Note: the PDK is modified. The flow below ran on ASAP7 with modified .lib files, in which the cells' delays, pin capacitances and power were randomly rescaled. The results are therefore not those of the original ASAP7. The other PDK files (.lef, .gds, wire RC) are unchanged.

## src/rtl/jzjpcc_fetch_unit.sv

```systemverilog
// Instruction fetch stage: fetch PC, in-order imem requests, response queue and IF/ID register.
// Optional perf counters under JZJPCC_FETCH_PERF_COUNTERS_EN.
module jzjpcc_fetch_unit #(
    parameter logic [31:0] RESET_VECTOR = 32'h00000000,
    parameter int          QUEUE_DEPTH  = 2
) (
    input  logic        clock,
    input  logic        reset_n,
    input  logic        stall_fetch,
    input  logic        stall_decode,
    input  logic        flush_decode,
    input  logic [31:0] pcCTTarget,
    output logic        imemReqValid,
    output logic [31:0] imemReqAddr,
    input  logic        imemReqReady,
    input  logic        imemRespValid,
    input  logic [31:0] imemRespData,
    output logic [31:0] instruction_decode,
    output logic [31:0] pc_decode,
    output logic        valid_decode
`ifdef JZJPCC_FETCH_PERF_COUNTERS_EN
    ,
    output logic [31:0] perfRedirects,
    output logic [31:0] perfBubbles
`endif
);
    localparam int          PTR_W = $clog2(QUEUE_DEPTH);
    localparam int          CNT_W = PTR_W + 1;
    localparam logic [31:0] NOP   = 32'h00000013;

    logic [31:0]      fetch_pc;
    logic [31:0]      resp_pc;
    logic [CNT_W-1:0] inflight;
    logic [CNT_W-1:0] drop_count;
    logic [CNT_W-1:0] q_count;
    logic [PTR_W-1:0] rd_ptr;
    logic [PTR_W-1:0] wr_ptr;
    logic [31:0]      q_pc    [QUEUE_DEPTH];
    logic [31:0]      q_instr [QUEUE_DEPTH];

    logic             redirect;
    logic             issue;
    logic             push;
    logic             pop;
    logic             bubble;
    logic [CNT_W:0]   credit_used;

    assign redirect    = flush_decode && !stall_decode;
    assign credit_used = {1'b0, inflight} + {1'b0, q_count};
    assign imemReqValid = reset_n && !stall_fetch && !redirect
                          && (credit_used < (CNT_W + 1)'(QUEUE_DEPTH));
    assign imemReqAddr = fetch_pc;
    assign issue       = imemReqValid && imemReqReady;
    // Responses still owed to a pre-redirect request are dropped via drop_count.
    assign push        = imemRespValid && !redirect && (drop_count == '0);
    assign pop         = !redirect && !stall_decode && (q_count != '0);
    assign bubble      = redirect || (!stall_decode && (q_count == '0));

    always_ff @(posedge clock or negedge reset_n) begin
        if (!reset_n) begin
            fetch_pc   <= RESET_VECTOR;
            resp_pc    <= RESET_VECTOR;
            inflight   <= '0;
            drop_count <= '0;
        end else begin
            if (redirect) begin
                fetch_pc <= pcCTTarget;
                resp_pc  <= pcCTTarget;
            end else begin
                if (issue) fetch_pc <= fetch_pc + 32'd4;
                if (push)  resp_pc  <= resp_pc + 32'd4;
            end
            inflight <= inflight + CNT_W'(issue) - CNT_W'(imemRespValid);
            if (redirect)
                drop_count <= inflight - CNT_W'(imemRespValid);
            else if (imemRespValid && (drop_count != '0))
                drop_count <= drop_count - CNT_W'(1);
        end
    end

    always_ff @(posedge clock or negedge reset_n) begin
        if (!reset_n) begin
            rd_ptr  <= '0;
            wr_ptr  <= '0;
            q_count <= '0;
        end else if (redirect) begin
            rd_ptr  <= '0;
            wr_ptr  <= '0;
            q_count <= '0;
        end else begin
            if (push) wr_ptr <= wr_ptr + PTR_W'(1);
            if (pop)  rd_ptr <= rd_ptr + PTR_W'(1);
            q_count <= q_count + CNT_W'(push) - CNT_W'(pop);
        end
    end

    always_ff @(posedge clock) begin
        if (push) begin
            q_pc[wr_ptr]    <= resp_pc;
            q_instr[wr_ptr] <= imemRespData;
        end
    end

    always_ff @(posedge clock or negedge reset_n) begin
        if (!reset_n) begin
            instruction_decode <= NOP;
            pc_decode          <= 32'h0;
            valid_decode       <= 1'b0;
        end else if (bubble) begin
            instruction_decode <= NOP;
            valid_decode       <= 1'b0;
        end else if (pop) begin
            instruction_decode <= q_instr[rd_ptr];
            pc_decode          <= q_pc[rd_ptr];
            valid_decode       <= 1'b1;
        end
    end

`ifdef JZJPCC_FETCH_PERF_COUNTERS_EN
    always_ff @(posedge clock or negedge reset_n) begin
        if (!reset_n) begin
            perfRedirects <= 32'h0;
            perfBubbles   <= 32'h0;
        end else begin
            if (redirect) perfRedirects <= perfRedirects + 32'd1;
            if (bubble)   perfBubbles   <= perfBubbles + 32'd1;
        end
    end
`endif

endmodule

```

## config.mk

```make
export PLATFORM = asap7
export DESIGN_NAME = jzjpcc_fetch_unit
export DESIGN_NICKNAME = d
export VERILOG_FILES = /design/src/rtl/jzjpcc_fetch_unit.sv
export SDC_FILE = /design/constraint.sdc
export NUM_CORES = 1
export LEC_CHECK = 0
export BC_NLDM_LIB_FILES = /design/modified/asap7sc7p5t_AO_RVT_FF_nldm_211120.lib /design/modified/asap7sc7p5t_INVBUF_RVT_FF_nldm_220122.lib /design/modified/asap7sc7p5t_OA_RVT_FF_nldm_211120.lib /design/modified/asap7sc7p5t_SIMPLE_RVT_FF_nldm_211120.lib /design/modified/asap7sc7p5t_SEQ_RVT_FF_nldm_220123.lib
export BUFFER_PORTS_ARGS = -buffer_cell BUFx2_ASAP7_75t_R
export CELL_PAD_IN_SITES_DETAIL_PLACEMENT = 0
export CELL_PAD_IN_SITES_GLOBAL_PLACEMENT = 1
export CORE_ASPECT_RATIO = 1.1
export CORE_UTILIZATION = 51
export CORNER = BC
export CTS_CLUSTER_DIAMETER = 50
export CTS_CLUSTER_SIZE = 16
export DETAILED_ROUTE_END_ITERATION = 6
export PLACE_DENSITY_LB_ADDON = 0.1
export SYNTH_ARGS = -nofsm -noshare
export SYNTH_HDL_FRONTEND = slang
export SYNTH_SLANG_ARGS = --single-unit
```

## constraint.sdc

```tcl
# times in ps, capacitances in fF
create_clock -name clock -period 782 [get_ports clock]
set_clock_uncertainty 10 [all_clocks]
set_input_delay 117.3 -clock clock [delete_from_list [all_inputs] [get_ports clock]]
set_output_delay 117.3 -clock clock [all_outputs]
set_load 0.5 [all_outputs]
```

## asap7_excerpts/config.mk

```make
# Some lines of asap7/config.mk
# The design's config.mk overrides what is set with ?=.
export DONT_USE_CELLS          = *x1p*_ASAP7* *xp*_ASAP7*
export DONT_USE_CELLS          += SDF* ICG*
export IO_PLACER_H             ?= M4
export IO_PLACER_V             ?= M5
export PLACE_DENSITY ?= 0.60
export MIN_ROUTING_LAYER       ?= M2
export MIN_CLK_ROUTING_LAYER   ?= M4
export MAX_ROUTING_LAYER       ?= M7
```

## asap7_excerpts/tech.lef

```lef
# Some lines of asap7/lef/asap7_tech_1x_201209.lef
LAYER M1
  TYPE ROUTING ;
  DIRECTION VERTICAL ;
  PITCH 0.036 ;
  WIDTH 0.018 ;
END M1
LAYER M2
  TYPE ROUTING ;
  DIRECTION HORIZONTAL ;
  WIDTH 0.018 ;
  PITCH 0.045 0.036 ;
END M2
LAYER M3
  TYPE ROUTING ;
  DIRECTION VERTICAL ;
  PITCH 0.036 ;
  WIDTH 0.018 ;
END M3
LAYER M4
  TYPE ROUTING ;
  DIRECTION HORIZONTAL ;
  PITCH 0.048 ;
  WIDTH 0.024 ;
END M4
LAYER M5
  TYPE ROUTING ;
  DIRECTION VERTICAL ;
  PITCH 0.048 ;
  WIDTH 0.024 ;
END M5
LAYER M6
  TYPE ROUTING ;
  DIRECTION HORIZONTAL ;
  PITCH 0.064 ;
  WIDTH 0.032 ;
END M6
LAYER M7
  TYPE ROUTING ;
  DIRECTION VERTICAL ;
  PITCH 0.064 ;
  WIDTH 0.032 ;
  TYPE ROUTING ;
  DIRECTION VERTICAL ;
END M7
# Some lines of asap7/lef/asap7sc7p5t_28_R_1x_220121a.lef
SITE asap7sc7p5t
  CLASS CORE ;
  SIZE 0.054 BY 0.270 ;
END asap7sc7p5t
```

## asap7_excerpts/setRC.tcl

```tcl
# Some lines of asap7/setRC.tcl
# kohm/um and fF/um, for estimates until the routed wires are extracted.
set_layer_rc -layer M2 -resistance 4.62311E-02 -capacitance 1.84542E-01
set_layer_rc -layer M3 -resistance 3.63251E-02 -capacitance 1.53955E-01
set_layer_rc -layer M4 -resistance 2.03083E-02 -capacitance 1.89434E-01
set_layer_rc -layer M5 -resistance 1.93005E-02 -capacitance 1.71593E-01
set_layer_rc -layer M6 -resistance 1.18619E-02 -capacitance 1.76146E-01
set_layer_rc -layer M7 -resistance 1.25311E-02 -capacitance 1.47030E-01
set_wire_rc -signal -resistance 3.23151E-02 -capacitance 1.73323E-01
set_wire_rc -clock -resistance 5.13971E-02 -capacitance 1.44549E-01
```

## asap7_excerpts/modified/cells.lib

```liberty
/* Modified .lib (not the original ASAP7 values) */
/* Excerpt of the modified library that the flow read. It holds, for a selection of cell families,
   the type with the most instances after synthesis (run 1). It also covers part of the worst setup
   path after layout (run 1). Delay tables are given for some arcs of that path, cut to the rows and
   columns near its slews and loads. Of an arc's conditions, only those that set its delay on the
   path are kept. Further tables are examples, with their first few index points only. Units and
   nominal conditions, the same in each file, are given once. Everything else is left out. */
/* /design/modified/asap7sc7p5t_AO_RVT_FF_nldm_211120.lib (modified) */
library (asap7sc7p5t_AO_RVT_FF_nldm_211120) {
  delay_model : table_lookup;
  capacitive_load_unit (1,ff);
  leakage_power_unit : "1pW";
  time_unit : "1ps";
  voltage_unit : "1V";
  nom_voltage : 0.77;
  lu_table_template (delay_template_7x7_x1) {
    variable_1 : input_net_transition;
    variable_2 : total_output_net_capacitance;
  }
  power_lut_template (power_template_7x7_x1) {
    variable_1 : input_transition_time;
    variable_2 : total_output_net_capacitance;
  }
  cell (AO21x1_ASAP7_75t_R) {
    area : 0.08748;
    leakage_power () {
      value : 149.267;
    }
    pin (Y) {
      direction : output;
      function : "(A1 * A2) + (B)";
      timing () {
        related_pin : "A1";
        timing_sense : positive_unate;
        timing_type : combinational;
        cell_rise (delay_template_7x7_x1) {
          index_1 ("5, 10, 20");
          index_2 ("0.72, 1.44, 2.88");
          values ( \
            "15.2588, 18.0737, 23.1157", \
            "16.3453, 19.1648, 24.2001", \
            "18.1442, 21.0153, 26.1041" \
          );
        }
      }
      internal_power () {
        related_pin : "B";
        when : "(!A1 * !A2)";
        rise_power (power_template_7x7_x1) {
          index_1 ("5, 10, 20");
          index_2 ("0.72, 1.44, 2.88");
          values ( \
            "0.185599, 0.19433, 0.201902", \
            "0.176687, 0.183872, 0.191709", \
            "0.171469, 0.177982, 0.186259" \
          );
        }
      }
    }
    pin (A1) {
      direction : input;
      capacitance : 0.595208;
    }
    pin (A2) {
      direction : input;
      capacitance : 0.608806;
    }
    pin (B) {
      direction : input;
      capacitance : 0.609084;
    }
  }
}
/* /design/modified/asap7sc7p5t_INVBUF_RVT_FF_nldm_220122.lib (modified) */
library (asap7sc7p5t_INVBUF_RVT_FF_nldm_211120) {
  lu_table_template (delay_template_7x7_x1) {
    variable_1 : input_net_transition;
    variable_2 : total_output_net_capacitance;
  }
  cell (BUFx2_ASAP7_75t_R) {
    area : 0.0729;
    leakage_power () {
      value : 135.687;
    }
    pin (Y) {
      direction : output;
      function : "A";
      timing () {
        related_pin : "A";
        timing_sense : positive_unate;
        timing_type : combinational;
        cell_rise (delay_template_7x7_x1) {
          index_1 ("5, 10");
          index_2 ("2.88, 5.76, 11.52");
          values ( \
            "24.8391, 31.5649, 44.2913", \
            "27.3583, 34.0882, 46.8123" \
          );
        }
        cell_fall (delay_template_7x7_x1) {
          index_1 ("5, 10, 20, 40");
          index_2 ("1.44, 2.88, 5.76");
          values ( \
            "21.968, 25.593, 31.8504", \
            "24.6541, 28.282, 34.4913", \
            "29.7801, 33.4222, 39.636", \
            "37.5775, 41.4318, 47.8575" \
          );
        }
      }
    }
    pin (A) {
      direction : input;
      capacitance : 0.438552;
    }
  }
  cell (BUFx3_ASAP7_75t_R) {
    area : 0.08748;
    pin (Y) {
      direction : output;
      function : "A";
      timing () {
        related_pin : "A";
        timing_sense : positive_unate;
        timing_type : combinational;
        cell_rise (delay_template_7x7_x1) {
          index_1 ("20, 40, 80");
          index_2 ("11.52, 23.04");
          values ( \
            "42.0799, 58.9513", \
            "48.2437, 65.0403", \
            "56.1629, 73.0604" \
          );
        }
      }
    }
    pin (A) {
      direction : input;
      capacitance : 0.52707;
    }
  }
  cell (INVx1_ASAP7_75t_R) {
    area : 0.04374;
    leakage_power () {
      value : 59.3615;
    }
    pin (Y) {
      direction : output;
      function : "!A";
      timing () {
        related_pin : "A";
        timing_sense : negative_unate;
        timing_type : combinational;
        cell_rise (delay_template_7x7_x1) {
          index_1 ("5, 10");
          index_2 ("0.72, 1.44");
          values ( \
            "8.28838, 11.4399", \
            "10.647, 14.1236" \
          );
        }
      }
    }
    pin (A) {
      direction : input;
      capacitance : 0.60167;
    }
  }
}
/* /design/modified/asap7sc7p5t_OA_RVT_FF_nldm_211120.lib (modified) */
library (asap7sc7p5t_OA_RVT_FF_nldm_211120) {
  lu_table_template (delay_template_7x7_x1) {
    variable_1 : input_net_transition;
    variable_2 : total_output_net_capacitance;
  }
  cell (OA211x2_ASAP7_75t_R) {
    area : 0.11664;
    pin (Y) {
      direction : output;
      function : "(A1 * B * C) + (A2 * B * C)";
      timing () {
        related_pin : "C";
        timing_sense : positive_unate;
        timing_type : combinational;
        when : "(A1 * A2 * B)";
        cell_fall (delay_template_7x7_x1) {
          index_1 ("80, 160");
          index_2 ("1.44, 2.88");
          values ( \
            "91.4779, 97.0479", \
            "122.814, 128.942" \
          );
        }
      }
    }
    pin (A1) {
      direction : input;
      capacitance : 0.395051;
    }
    pin (A2) {
      direction : input;
      capacitance : 0.416406;
    }
    pin (B) {
      direction : input;
      capacitance : 0.319022;
    }
    pin (C) {
      direction : input;
      capacitance : 0.326501;
    }
  }
  cell (OA21x2_ASAP7_75t_R) {
    area : 0.10206;
    leakage_power () {
      value : 117.209;
    }
    pin (Y) {
      direction : output;
      function : "(A1 * B) + (A2 * B)";
    }
    pin (A1) {
      direction : input;
      capacitance : 0.451401;
    }
    pin (A2) {
      direction : input;
      capacitance : 0.473398;
    }
    pin (B) {
      direction : input;
      capacitance : 0.464514;
    }
  }
}
/* /design/modified/asap7sc7p5t_SIMPLE_RVT_FF_nldm_211120.lib (modified) */
library (asap7sc7p5t_SIMPLE_RVT_FF_nldm_250407) {
  lu_table_template (delay_template_7x7) {
    variable_1 : input_net_transition;
    variable_2 : total_output_net_capacitance;
  }
  power_lut_template (power_template_7x7) {
    variable_1 : input_transition_time;
    variable_2 : total_output_net_capacitance;
  }
  cell (AND2x2_ASAP7_75t_R) {
    area : 0.08748;
    cell_leakage_power : 153.534;
    leakage_power () {
      value : 153.534;
    }
    pin (Y) {
      direction : output;
      function : "(A * B)";
      timing () {
        related_pin : "A";
        timing_sense : positive_unate;
        timing_type : combinational;
        cell_rise (delay_template_7x7) {
          index_1 ("5, 10");
          index_2 ("1.44, 2.88, 5.76");
          values ( \
            "14.3666, 16.8266, 21.0701", \
            "15.3255, 17.7832, 22.0211" \
          );
        }
      }
    }
    pin (A) {
      direction : input;
      capacitance : 0.435456;
    }
    pin (B) {
      direction : input;
      capacitance : 0.444298;
    }
  }
  cell (NAND2x1_ASAP7_75t_R) {
    area : 0.08748;
    cell_leakage_power : 100.041;
    leakage_power () {
      value : 100.041;
    }
    pin (Y) {
      direction : output;
      function : "(!A) + (!B)";
      internal_power () {
        related_pin : "B";
        rise_power (power_template_7x7) {
          index_1 ("5, 10");
          index_2 ("0.72, 1.44");
          values ( \
            "0.357409, 0.390764", \
            "0.325978, 0.354917" \
          );
        }
      }
    }
    pin (A) {
      direction : input;
      capacitance : 0.863184;
    }
    pin (B) {
      direction : input;
      capacitance : 0.86444;
    }
  }
  cell (NAND2x2_ASAP7_75t_R) {
    area : 0.1458;
    pin (Y) {
      direction : output;
      function : "(!A) + (!B)";
      timing () {
        related_pin : "B";
        timing_sense : negative_unate;
        timing_type : combinational;
        cell_fall (delay_template_7x7) {
          index_1 ("40, 80");
          index_2 ("11.52, 23.04");
          values ( \
            "32.7142, 48.7447", \
            "41.5037, 62.3323" \
          );
        }
      }
    }
    pin (A) {
      direction : input;
      capacitance : 1.67927;
    }
    pin (B) {
      direction : input;
      capacitance : 1.77741;
    }
  }
  cell (NOR2x1_ASAP7_75t_R) {
    area : 0.08748;
    cell_leakage_power : 78.4427;
    leakage_power () {
      value : 78.4427;
    }
    pin (Y) {
      direction : output;
      function : "(!A * !B)";
      timing () {
        related_pin : "A";
        timing_sense : negative_unate;
        timing_type : combinational;
        cell_rise (delay_template_7x7) {
          index_1 ("5, 10, 20");
          index_2 ("0.72, 1.44, 2.88");
          values ( \
            "8.44325, 10.794, 15.3917", \
            "9.95984, 12.3856, 17.0063", \
            "11.9137, 14.8059, 19.9403" \
          );
        }
      }
    }
    pin (A) {
      direction : input;
      capacitance : 0.806186;
    }
    pin (B) {
      direction : input;
      capacitance : 0.817101;
    }
  }
  cell (OR3x1_ASAP7_75t_R) {
    area : 0.08748;
    cell_leakage_power : 82.9996;
    leakage_power () {
      value : 82.9996;
    }
    pin (Y) {
      direction : output;
      function : "(A) + (B) + (C)";
      timing () {
        related_pin : "A";
        timing_sense : positive_unate;
        timing_type : combinational;
        cell_rise (delay_template_7x7) {
          index_1 ("5, 10, 20");
          index_2 ("0.72, 1.44");
          values ( \
            "11.2836, 13.6347", \
            "12.8732, 15.2272", \
            "15.0444, 17.4323" \
          );
        }
      }
    }
    pin (A) {
      direction : input;
      capacitance : 0.437976;
    }
    pin (B) {
      direction : input;
      capacitance : 0.410835;
    }
    pin (C) {
      direction : input;
      capacitance : 0.433;
    }
  }
  cell (TIEHIx1_ASAP7_75t_R) {
    area : 0.04374;
    cell_leakage_power : 0.78701;
    leakage_power () {
      value : 0.78701;
    }
    pin (H) {
      direction : output;
      function : "1";
    }
  }
  cell (XNOR2x2_ASAP7_75t_R) {
    area : 0.16038;
    cell_leakage_power : 206.849;
    leakage_power () {
      value : 206.849;
    }
    pin (Y) {
      direction : output;
      function : "(A * B) + (!A * !B)";
      timing () {
        related_pin : "A";
        timing_sense : non_unate;
        timing_type : combinational;
        cell_rise (delay_template_7x7) {
          index_1 ("5, 10, 20");
          index_2 ("1.44, 2.88");
          values ( \
            "27.3706, 30.3636", \
            "28.8957, 31.8958", \
            "31.565, 34.5613" \
          );
        }
      }
    }
    pin (A) {
      direction : input;
      capacitance : 0.844147;
    }
    pin (B) {
      direction : input;
      capacitance : 0.791185;
    }
  }
}
/* /design/modified/asap7sc7p5t_SEQ_RVT_FF_nldm_220123.lib (modified) */
library (asap7sc7p5t_SEQ_RVT_FF_nldm_220123) {
  lu_table_template (delay_template_7x7) {
    variable_1 : input_net_transition;
    variable_2 : total_output_net_capacitance;
  }
  power_lut_template (passive_power_template_7x1) {
    variable_1 : input_transition_time;
  }
  cell (DFFASRHQNx1_ASAP7_75t_R) {
    area : 0.37908;
    leakage_power () {
      value : 306.98;
    }
    pin (QN) {
      direction : output;
      function : "IQN";
      timing () {
        related_pin : "CLK";
        timing_sense : non_unate;
        timing_type : rising_edge;
        cell_rise (delay_template_7x7) {
          index_1 ("5, 10");
          index_2 ("0.72, 1.44");
          values ( \
            "56.8936, 62.3327", \
            "59.2269, 64.6815" \
          );
        }
      }
    }
    pin (CLK) {
      direction : input;
      capacitance : 0.452837;
      internal_power () {
        when : "(!D * !RESETN * !SETN * !QN)";
        rise_power (passive_power_template_7x1) {
          index_1 ("5, 10");
          values ( \
            "0.52851, 0.520863" \
          );
        }
      }
    }
    pin (D) {
      direction : input;
      capacitance : 0.561086;
    }
    pin (RESETN) {
      direction : input;
      capacitance : 0.722618;
    }
    pin (SETN) {
      direction : input;
      capacitance : 1.04801;
    }
    ff (IQN,IQNN) {
      clear : "!SETN";
      clocked_on : "CLK";
      next_state : "!D";
      preset : "!RESETN";
    }
  }
}
```

# results with the modified .lib
* Use of the excerpt's cells after synthesis (run 1)
** Cells by type
- INVx1 :: number 158, area 6.911 um^2
- AO21x1 :: number 142, area 12.422 um^2
- DFFASRHQNx1 :: number 135, area 51.176 um^2
- NAND2x1 :: number 129, area 11.285 um^2
- BUFx2 :: number 89, area 6.488 um^2
- AND2x2 :: number 65, area 5.686 um^2
- NOR2x1 :: number 65, area 5.686 um^2
- OR3x1 :: number 47, area 4.112 um^2
- OA21x2 :: number 44, area 4.491 um^2
- OA211x2 :: number 43, area 5.016 um^2
- XNOR2x2 :: number 22, area 3.528 um^2
- BUFx3 :: number 5, area 0.437 um^2
- TIEHIx1 :: number 1, area 0.044 um^2
- types not in the excerpt (22) :: number 350, area 62.942 um^2
- total :: number 1295, area 180.223 um^2

* Cell delays on the worst setup path of the routed design (run 1)
Extracted parasitics: loads include the wires, and delays are computed at the effective capacitance, not at the whole load.
** Launch
- Path kind :: input port to output port
- Arrival at the input port :: 117.3 ps
** Arcs
- BUFx2 :: pins A to Y, edge in and out rise to rise, input wire delay 0.1 ps, input transition 0.2 ps, output load 8.98 fF, cell delay 35.6 ps
- BUFx3 :: pins A to Y, edge in and out rise to rise, input wire delay 0.8 ps, input transition 50.6 ps, output load 12.58 fF, cell delay 49.1 ps
- NAND2x2 :: pins B to Y, edge in and out rise to fall, input wire delay 6.6 ps, input transition 54.2 ps, output load 22.78 fF, cell delay 51.3 ps
- OA211x2 :: pins C to Y, edge in and out fall to fall, input wire delay 2.1 ps, input transition 83.7 ps, output load 0.62 fF, cell delay 89.8 ps
- BUFx2 :: pins A to Y, edge in and out fall to fall, input wire delay 0.1 ps, input transition 19.9 ps, output load 0.74 fF, cell delay 28.0 ps
** At the end point
- Arrival time :: 380.7 ps
- Data required time :: 654.7 ps
- Setup slack :: 274.0 ps

# results with the modified .lib
==> impl_metrics.json, run 1 <==
{
  "cts_tree": "built",
  "crit_path_max_incr_delay_ps": 90,
  "tns_ps": 0,
  "max_cap_viol_count": 0,
  "viasPerCell": 7.34,
  "die_y_microns": 21.7,
  "fp.dieW_microns": 19.9,
  "cp_max_fo": 30,
  "min_period_ps": 508,
  "leakagePower_nw": 160,
  "finalWirelength_microns": 3810,
  "cp.buffers_inverters": 3,
  "fin_nets": 1604,
  "synth_cell_types": 35,
  "async_flop_share_pct": 51.3,
  "area_growth_pct": 11.6,
  "fmax_ghz": 1.97,
  "yosys_warnings": 1,
  "htreeDepth": 1,
  "dr.pass1.iters": 4,
  "synth_area_leaders": "DFFASRHQNx1, DFFHQNx1, AO21x1",
  "maxSlewViolCount": 0,
  "critPathKind": "input pin to primary output",
  "p_comb_share_pct": 30.6,
  "cp-start-kind": "input pin",
  "avgRoutedWirePerCell_microns": 2.25,
  "drt-initial-drc-count": 338,
  "synth_largest_area_cell": "DFFASRHQNx1",
  "synth_top_area_share_pct": 28.4,
  "synth.cell_area_sq_um": 180,
  "root_buffer": "BUFx4",
  "crit_family": "buffers and inverters",
  "cts-buffers-inserted": 20,
  "synth_common_cells": "INVx1, AO21x1, DFFASRHQNx1",
  "rsz0062_at_grt": "no",
  "initial_core_util_pct": 51.9,
  "grt_pass1_vias": 11300,
  "r2r_cells": 5,
  "synthFlopType": "DFFASRHQNx1",
  "grt-ovfl-total": 0,
  "hold_viol": 0,
  "grt_pass1_wl_microns": 5930,
  "port_buffers": 168,
  "crit_path_end_kind": "primary output",
  "drcViolationCount": 0,
  "path_clk_slew_ps": 22,
  "pwr-share-seq_pct": 57.9,
  "synthCells": 1295,
  "syn_area_per_cell_sq_um": 0.139,
  "worst_r2r_startpoint": "drop_count[0]",
  "worstPathCellList": "BUFx2 -> BUFx3 -> NAND2x2 -> OA211x2 -> BUFx2",
  "synth.most_common_cell": "INVx1",
  "numClockSinks": 263,
  "diodes": 0,
  "drtAntennaViolNets": 0,
  "gp_congestion": 0.582,
  "hp-class": "input pin to asynchronous set/reset pin",
  "cts_buffer_depth": 3,
  "placementRows": 72,
  "p_per_area_nw_per_um2": 12200,
  "power.switching_mw": 0.569,
  "p_sw_share_pct": 23.3,
  "grt_max_degree": 84,
  "min_period_over_period_pct": 65.0,
  "dp_hpwl_microns": 2570,
  "slowest_stage": "OA211x2",
  "maxSlewHeadroom_pct": 17.6,
  "clkPwrFrac_pct": 11.5,
  "cp.arrival_ps": 381,
  "setup_viol": 0,
  "clock_latency_ps": 117,
  "status": "complete, no violations",
  "ir_drop_v": 0.00258,
  "worstMarginPinSlew_ps": 264,
  "cp_common_cell": "BUFx2",
  "intPower_mw": 1.88,
  "critPathRequiredTime_ps": 655,
  "ff2ff_setup_slack_ps": 300,
  "grt_usage_pct": 10.4,
  "core_sq_um": 347,
  "dieArea_sq_um": 433,
  "finalPower_mw": 2.45,
  "r2r-end": "q_pc[1][19]",
  "ys_seq_area_share_pct": 49.1,
  "via_count": 12400,
  "drive_gt1_share_pct": 27.0,
  "synth_seq_cells": 263,
  "io_pins": 169
}
final cells by class:
| cell class | instances | area [sq um] |
|---|---|---|
| inverter | 158 | 6.94 |
| clock inverter | 1 | 0.350 |
| fill | 1930 | 146 |
| sequential | 263 | 88.5 |
| tap | 144 | 4.20 |
| multi-input combinational | 775 | 77.4 |
| timing repair buffer | 180 | 13.4 |
| clock buffer | 34 | 4.40 |
| tie | 135 | 5.90 |
worst max-delay path by stage:
| stage | slack (ps) | end | cells after the start | from |
|---|---|---|---|---|
| 2_1_floorplan | 345 | imemReqValid | 6 | stall_decode |
| 5_1_grt | 267 | imemReqValid | 5 | flush_decode |
| 6_report | 274 | imemReqValid | 5 | flush_decode |
| 4_1_cts | 280 | imemReqValid | 5 | flush_decode |
| 3_5_place_dp | 244 | q_pc[1][19] | 5 | imemRespValid |
| 3_3_place_gp | 244 | q_pc[1][19] | 5 | imemRespValid |
routing by layer:
metal	share of wire, %	wire, microns	vias up	GRT usage (%)
M7	0	0	-	0
M6	0	0	0	0
M5	2.3	88	0	1.75
M4	9.7	369	93	2.44
M3	49	1850	697	21.5
M2	39	1500	6952	25.3
M1	-	-	4665	-
metrics by stage:
| step | cells | util [%] | hold WS (ps) | setup slack (ps) | instance area (sq um) |
|---|---|---|---|---|---|
| finish | 1690 | 57.9 | 6.10 | 274 | 201 |
| global route | 1690 | 57.9 | 0.456 | 267 | 201 |
| CTS | 1689 | 57.9 | 3.62 | 280 | 201 |
| detailed placement | 1654 | 56.5 | 43.9 | 244 | 196 |
| global placement | 1654 | 56.5 | 43.4 | 244 | 196 |
| floorplan | 1429 | - | 42.2 | 345 | 186 |
logic make-up (layout without fill, tap and decap cells):
| kind of cell | Yosys count | count (layout) | share of synthesized area [%] |
|---|---|---|---|
| DFF | 263 | 263 | 49.1 |
| other | 1 | 135 | 0.0243 |
| buffers and inverters | 256 | 373 | 7.98 |
| AOI/OAI and AO/OA | 328 | 328 | 18.9 |
| xor gates and xnor gates | 33 | 33 | 2.94 |
| and+or+nand+nor | 414 | 414 | 21.0 |
layout by cell type, fill, tap and decap left out, types with 10 or more instances in the layout:
| cell | count |
|---|---|
| BUFx2 | 181 |
| INVx1 | 157 |
| AO21x1 | 142 |
| DFFASRHQNx1 | 135 |
| TIEHIx1 | 135 |
| NAND2x1 | 128 |
| DFFHQNx1 | 128 |
| AND2x2 | 65 |
| NOR2x1 | 64 |
| OR3x1 | 47 |
| OA21x2 | 44 |
| OA211x2 | 43 |
| OR4x1 | 38 |
| AOI21x1 | 36 |
| AO32x1 | 34 |
| AND3x1 | 28 |
| XNOR2x2 | 22 |
| OR5x1 | 18 |
| BUFx8 | 18 |
| OR2x2 | 12 |
| OAI21x1 | 11 |
| XOR2x2 | 11 |
| BUFx3 | 10 |
power groups by stage:
stage / registers, mW / clock network (mW) / logic, mW
2_1_floorplan: 1.42 / 0 / 0.618
3_3_place_gp: 1.45 / 0 / 0.743
3_5_place_dp: 1.45 / 0 / 0.750
4_1_cts: 1.42 / 0.285 / 0.753
5_1_grt: 1.43 / 0.299 / 0.791
6_report: 1.42 / 0.282 / 0.748
timing repair:
| item | in CTS | in global routing |
|---|---|---|
| resized for setup | 0 | 0 |
| setup buffers | 0 | 0 |
| endpoints found under the hold margin | 0 | 1 |
| hold buffers | 0 | 1 |
sequential cells by signal, indices dropped and copies added (netlist names):
register            count
resp_pc                31
q_instr                64
q_pc                   64
imemReqAddr            31
pc_decode              32
wr_ptr                  1
inflight                2
rd_ptr                  1
valid_decode            1
drop_count              2
q_count                 2
instruction_decode     32
Note: power is estimated with default switching activity, not from simulation.
==> inputs of run 2 (changes only) <==
Settings changed: ABC_AREA set to 1, CORE_UTILIZATION 51 to 47.
Clock period 782 ps to 512 ps, I/O delays scaled along.
# results with the modified .lib
==> impl_metrics.json, run 2 <==
{
  "placementRows": 79,
  "cp.arrival_ps": 311,
  "cts_tree": "built",
  "tns_ps": 0,
  "critPathKind": "input pin to primary output",
  "path_clk_slew_ps": 19,
  "synth_cell_types": 35,
  "r2r-end": "resp_pc[18]",
  "htreeDepth": 1,
  "worst_r2r_startpoint": "drop_count[1]",
  "ff2ff_setup_slack_ps": 114,
  "drtAntennaViolNets": 0,
  "grt_max_degree": 67,
  "die_y_microns": 23.6,
  "synth_largest_area_cell": "DFFASRHQNx1",
  "clock_latency_ps": 109,
  "p_per_area_nw_per_um2": 19900,
  "synth_area_leaders": "DFFASRHQNx1, DFFHQNx1, NOR2x1",
  "finalPower_mw": 4.62,
  "cts-buffers-inserted": 20,
  "io_pins": 169,
  "grt_usage_pct": 10.0,
  "port_buffers": 168,
  "core_sq_um": 417,
  "crit_path_end_kind": "primary output",
  "synth_common_cells": "NOR2x1, AO21x1, NAND2x1",
  "crit_path_max_incr_delay_ps": 56,
  "max_cap_viol_count": 0,
  "min_period_ps": 398,
  "via_count": 13800,
  "critPathRequiredTime_ps": 425,
  "status": "complete, no violations",
  "viasPerCell": 6.69,
  "min_to": "imemReqAddr[14]",
  "grt_pass1_wl_microns": 6680,
  "maxSlewHeadroom_pct": 27.1,
  "cts_buffer_depth": 3,
  "hold_viol": 0,
  "dr.pass1.iters": 3,
  "dp_hpwl_microns": 2930,
  "r2r_cells": 6,
  "setup_viol": 0,
  "cp.buffers_inverters": 4,
  "gp_congestion": 0.547,
  "synth_seq_cells": 263,
  "pre_cts_ws_ps": 77.8,
  "holdPathStages": 4,
  "avgRoutedWirePerCell_microns": 2.06,
  "min_period_over_period_pct": 77.8,
  "cp_common_cell": "BUFx2",
  "leakagePower_nw": 198,
  "grt_pass1_vias": 12900,
  "syn_area_per_cell_sq_um": 0.130,
  "ir_drop_v": 0.00519,
  "worstPathCellList": "BUFx2 -> BUFx2 -> NOR2x2 -> INVx3 -> AND3x1 -> BUFx2",
  "finalWirelength_microns": 4240,
  "synth_top_area_share_pct": 25.7,
  "fin_nets": 1961,
  "synthCells": 1528,
  "synth.cell_area_sq_um": 199,
  "crit_family": "buffers and inverters",
  "area_growth_pct": 16.5,
  "numClockSinks": 263,
  "async_flop_share_pct": 51.3,
  "ys_seq_area_share_pct": 44.5,
  "final_util_pct": 55.6,
  "grt-ovfl-total": 0,
  "cp_max_fo": 19,
  "synthFlopType": "DFFASRHQNx1",
  "drt-initial-drc-count": 209,
  "drive_gt1_share_pct": 23.2,
  "hp-start": "pcCTTarget[14]",
  "yosys_warnings": 1,
  "setup_ws_ps": 114,
  "cp-start-kind": "input pin",
  "diodes": 0,
  "fmax_ghz": 2.51,
  "hp-class": "input pin to flop",
  "rsz0062_at_grt": "no",
  "root_buffer": "BUFx8",
  "fp.dieW_microns": 21.6,
  "drcViolationCount": 0,
  "maxSlewViolCount": 0,
  "layout_commonest_cell": "NOR2x1",
  "top_regs": "q_instr: 64 flops, q_pc: 64 flops",
  "initial_core_util_pct": 47.7,
  "slowest_stage": "INVx3",
  "synth.most_common_cell": "NOR2x1",
  "worstMarginPinSlew_ps": 233,
  "dieArea_sq_um": 510,
  "layout_common_cells": "NOR2x1, BUFx2, AO21x1, NAND2x1, INVx1"
}
-- run 2: changes by cell type in the layout (fill, tap and decap cells not counted), moves of 22 or more --
cell / before / now
OA21x2: 44 / 5
AO21x1: 142 / 239
AOI21x1: 36 / 65
NAND2x1: 128 / 172
OR3x1: 47 / 1
XNOR2x2: 22 / 0
OA211x2: 43 / 1
BUFx2: 181 / 283
NOR2x1: 64 / 328
OR4x1: 38 / 0
-- run 2: final cells by class --
| cell class | count | area, sq um |
|---|---|---|
| Fill cell | 2345 | 185 |
| Timing Repair Buffer | 291 | 21.8 |
| Clock buffer | 33 | 7.17 |
| Inverter | 150 | 6.69 |
| Multi-Input combinational cell | 1029 | 96.7 |
| Clock inverter | 1 | 0.350 |
| Tap cell | 158 | 4.61 |
| Tie cell | 135 | 5.90 |
| Sequential cell | 263 | 88.5 |
-- run 2: layer usage --
layer / global-route usage, % / up-vias / wire [microns]
M2: 24.5 / 7645 / 1760
M6: 0 / 0 / 0
M3: 20.6 / 598 / 2050
M1: - / 5455 / -
M4: 2.23 / 83 / 352
M5: 1.55 / 0 / 82
M7: 0 / - / 0
-- run 2: repair_timing --
action / in CTS / in global routing
endpoints found under the hold margin: 133 / 0
hold buffers: 104 / 0
setup buffers: 0 / 0
gates resized for setup: 0 / 0
-- run 2: worst max-delay path by stage --
stage                       start            to  slack, ps  cells past startpoint
floorplan            flush_decode    q_count[1]        217                     10
global placement     stall_decode    resp_pc[6]         81                      6
detailed placement   stall_decode    resp_pc[6]         78                      6
CTS                  stall_decode  imemReqValid        116                      6
global route        drop_count[1]   resp_pc[18]         98                      6
finish               stall_decode  imemReqValid        114                      6
-- run 2: kinds of logic (layout without fill, tap and decap cells) --
logic type                after synthesis  count (layout)  share of synthesized area, %
xor gates and xnor gates               14              14                          1.14
and+or+nand+nor                       643             643                          28.8
other                                   1             135                        0.0220
DFF                                   263             263                          44.5
buffers and inverters                 235             475                          6.92
AOI/OAI and AO/OA                     372             372                          18.6
-- run 2: power breakdown --
part,leakage (nW),internal [mW],switching [mW],total [mW]
logic,130,0.980,0.682,1.66
clock network,10.9,0.369,0.256,0.625
registers,56.9,2.11,0.229,2.33
-- run 2: per-stage QoR --
| step | hold WS, ps | area, sq um | std cells |
|---|---|---|---|
| global placement | 49.1 | 217 | 1922 |
| CTS | 0.107 | 232 | 2060 |
| global route | 0.716 | 232 | 2060 |
| detailed placement | 49.8 | 217 | 1922 |
| finish | 4.49 | 232 | 2060 |
| floorplan | 27.1 | 205 | 1662 |
-- run 2: worst register-to-register path: cells and delay by family (launching register included) --
kind,cells,stage delay (ps)
flip-flops,1,74
buffers and inverters,1,112
AND/OR/NAND/NOR,4,169
AO/OA/AOI/OAI,1,10
==> inputs of run 3 (changes only) <==
Settings changed: CORE_UTILIZATION 47 to 43.
Clock period 512 ps to 345 ps, I/O delays scaled along.
# results with the modified .lib
==> impl_metrics.json, run 3 (same netlist as run 2, synthesis figures left out) <==
{
  "grt_usage_pct": 9.72,
  "via_count": 14300,
  "final_util_pct": 53.0,
  "min_period_over_period_pct": 96.0,
  "die_y_microns": 24.6,
  "cts-buffers-inserted": 20,
  "critPathRequiredTime_ps": 283,
  "path_clk_slew_ps": 17,
  "max_cap_viol_count": 0,
  "worstMarginPinSlew_ps": 158,
  "numClockSinks": 263,
  "grt_max_degree": 58,
  "finalWirelength_microns": 4480,
  "drt-initial-drc-count": 283,
  "gp_congestion": 0.540,
  "dp_hpwl_microns": 3170,
  "io_pins": 169,
  "drive_gt1_share_pct": 28.3,
  "layout_common_cells": "BUFx2, NOR2x1, AO21x1, NAND2x1, INVx1",
  "top_regs": "q_instr: 64 flops, q_pc: 64 flops",
  "htreeDepth": 1,
  "cts_resized": 0,
  "drtAntennaViolNets": 0,
  "cp.arrival_ps": 269,
  "ir_drop_v": 0.0127,
  "crit_path_end_kind": "primary output",
  "drcViolationCount": 0,
  "hold_viol": 0,
  "maxSlewViolCount": 0,
  "critPathKind": "flop to primary output",
  "core_sq_um": 459,
  "cts_tree": "built",
  "dieArea_sq_um": 553,
  "cts_buffer_depth": 3,
  "maxSlewHeadroom_pct": 50.7,
  "fin_nets": 2095,
  "cp_max_fo": 3,
  "area_growth_pct": 22.2,
  "tns_ps": 0,
  "grt_pass1_vias": 13600,
  "cp-start-kind": "flop",
  "leakagePower_nw": 210,
  "r2r_cells": 8,
  "root_buffer": "BUFx8",
  "status": "complete, no violations",
  "avgRoutedWirePerCell_microns": 2.03,
  "setup_viol": 0,
  "diodes": 0,
  "min_period_ps": 331,
  "clock_latency_ps": 110,
  "grt_pass1_wl_microns": 7070,
  "fmax_ghz": 3.02,
  "p_per_area_nw_per_um2": 28700,
  "placementRows": 83,
  "layout_commonest_cell": "BUFx2",
  "holdPathStages": 5,
  "fp.dieW_microns": 22.5,
  "grt-ovfl-total": 0,
  "rsz0062_at_grt": "no",
  "initial_core_util_pct": 43.4,
  "port_buffers": 168,
  "dr.pass1.iters": 4,
  "viasPerCell": 6.49,
  "hp-class": "input pin to flop"
}
==> run 3: final cells by class <==
type,instances,area (sq um)
fill,2575,216
timing repair buffer,425,32.7
clock inverter,1,0.350
multi-input combinational,1029,96.7
clock buffer,35,7.32
inverter,150,6.69
tap,166,4.84
tie,135,5.90
sequential,263,88.5
==> run 3: through the flow <==
step	hold slack [ps]	area, sq um	instances	setup slack (ps)	total power, mW
finish	4.31	243	2204	13.9	6.97
CTS	0.614	243	2201	1.20	6.99
global placement	49.1	220	1951	33.2	5.95
global route	1.14	243	2204	0.0446	7.19
detailed placement	49.2	220	1951	29.4	5.97
floorplan	2.03	205	1662	63.6	5.54
==> run 3: worst paths after layout <==
| check | startpoint | to | slack [ps] |
|---|---|---|---|
| setup / recovery | q_count[0] | imemReqValid | 14 |
| hold / removal | pcCTTarget[5] | resp_pc[5] | 4 |
| setup reg to reg | imemReqAddr[2] | imemReqAddr[29] | 29 |
| hold reg to reg | instruction_decode[1] | instruction_decode[1] | 51 |
| max in group asynchronous | reset_n | instruction_decode[4] | 148 |
| min in group asynchronous | reset_n | instruction_decode[22] | 16 |
==> run 3: power breakdown <==
group          switching (mW)  internal [mW]  leakage [nW]
sequential              0.336           3.12          56.9
clock                   0.384          0.555          11.0
combinational            1.05           1.51           142
total                    1.77           5.19           210
==> run 3: routing by layer <==
layer  routed length [microns]  up-vias  GRT usage (%)
M1                           -     5726              -
M2                        1850     7923           23.3
M3                        2200      562           20.3
M4                         346       84           2.18
M5                          80        0           1.39
M6                           0        0              0
M7                           0        -              0
==> run 3: critical path, cell delays in order, from the launching register on <==
cell and delay, ps:
DFFASRHQNx1 70, NOR2x1 16, NOR2x1 16, AND3x1 29
BUFx2 29
==> run 3: what timing repair did <==
action / CTS / global route
setup endpoints to repair: 1 / 1
setup buffers: 1 / 2
hold endpoints to repair: 180 / 1
hold buffers: 213 / 1
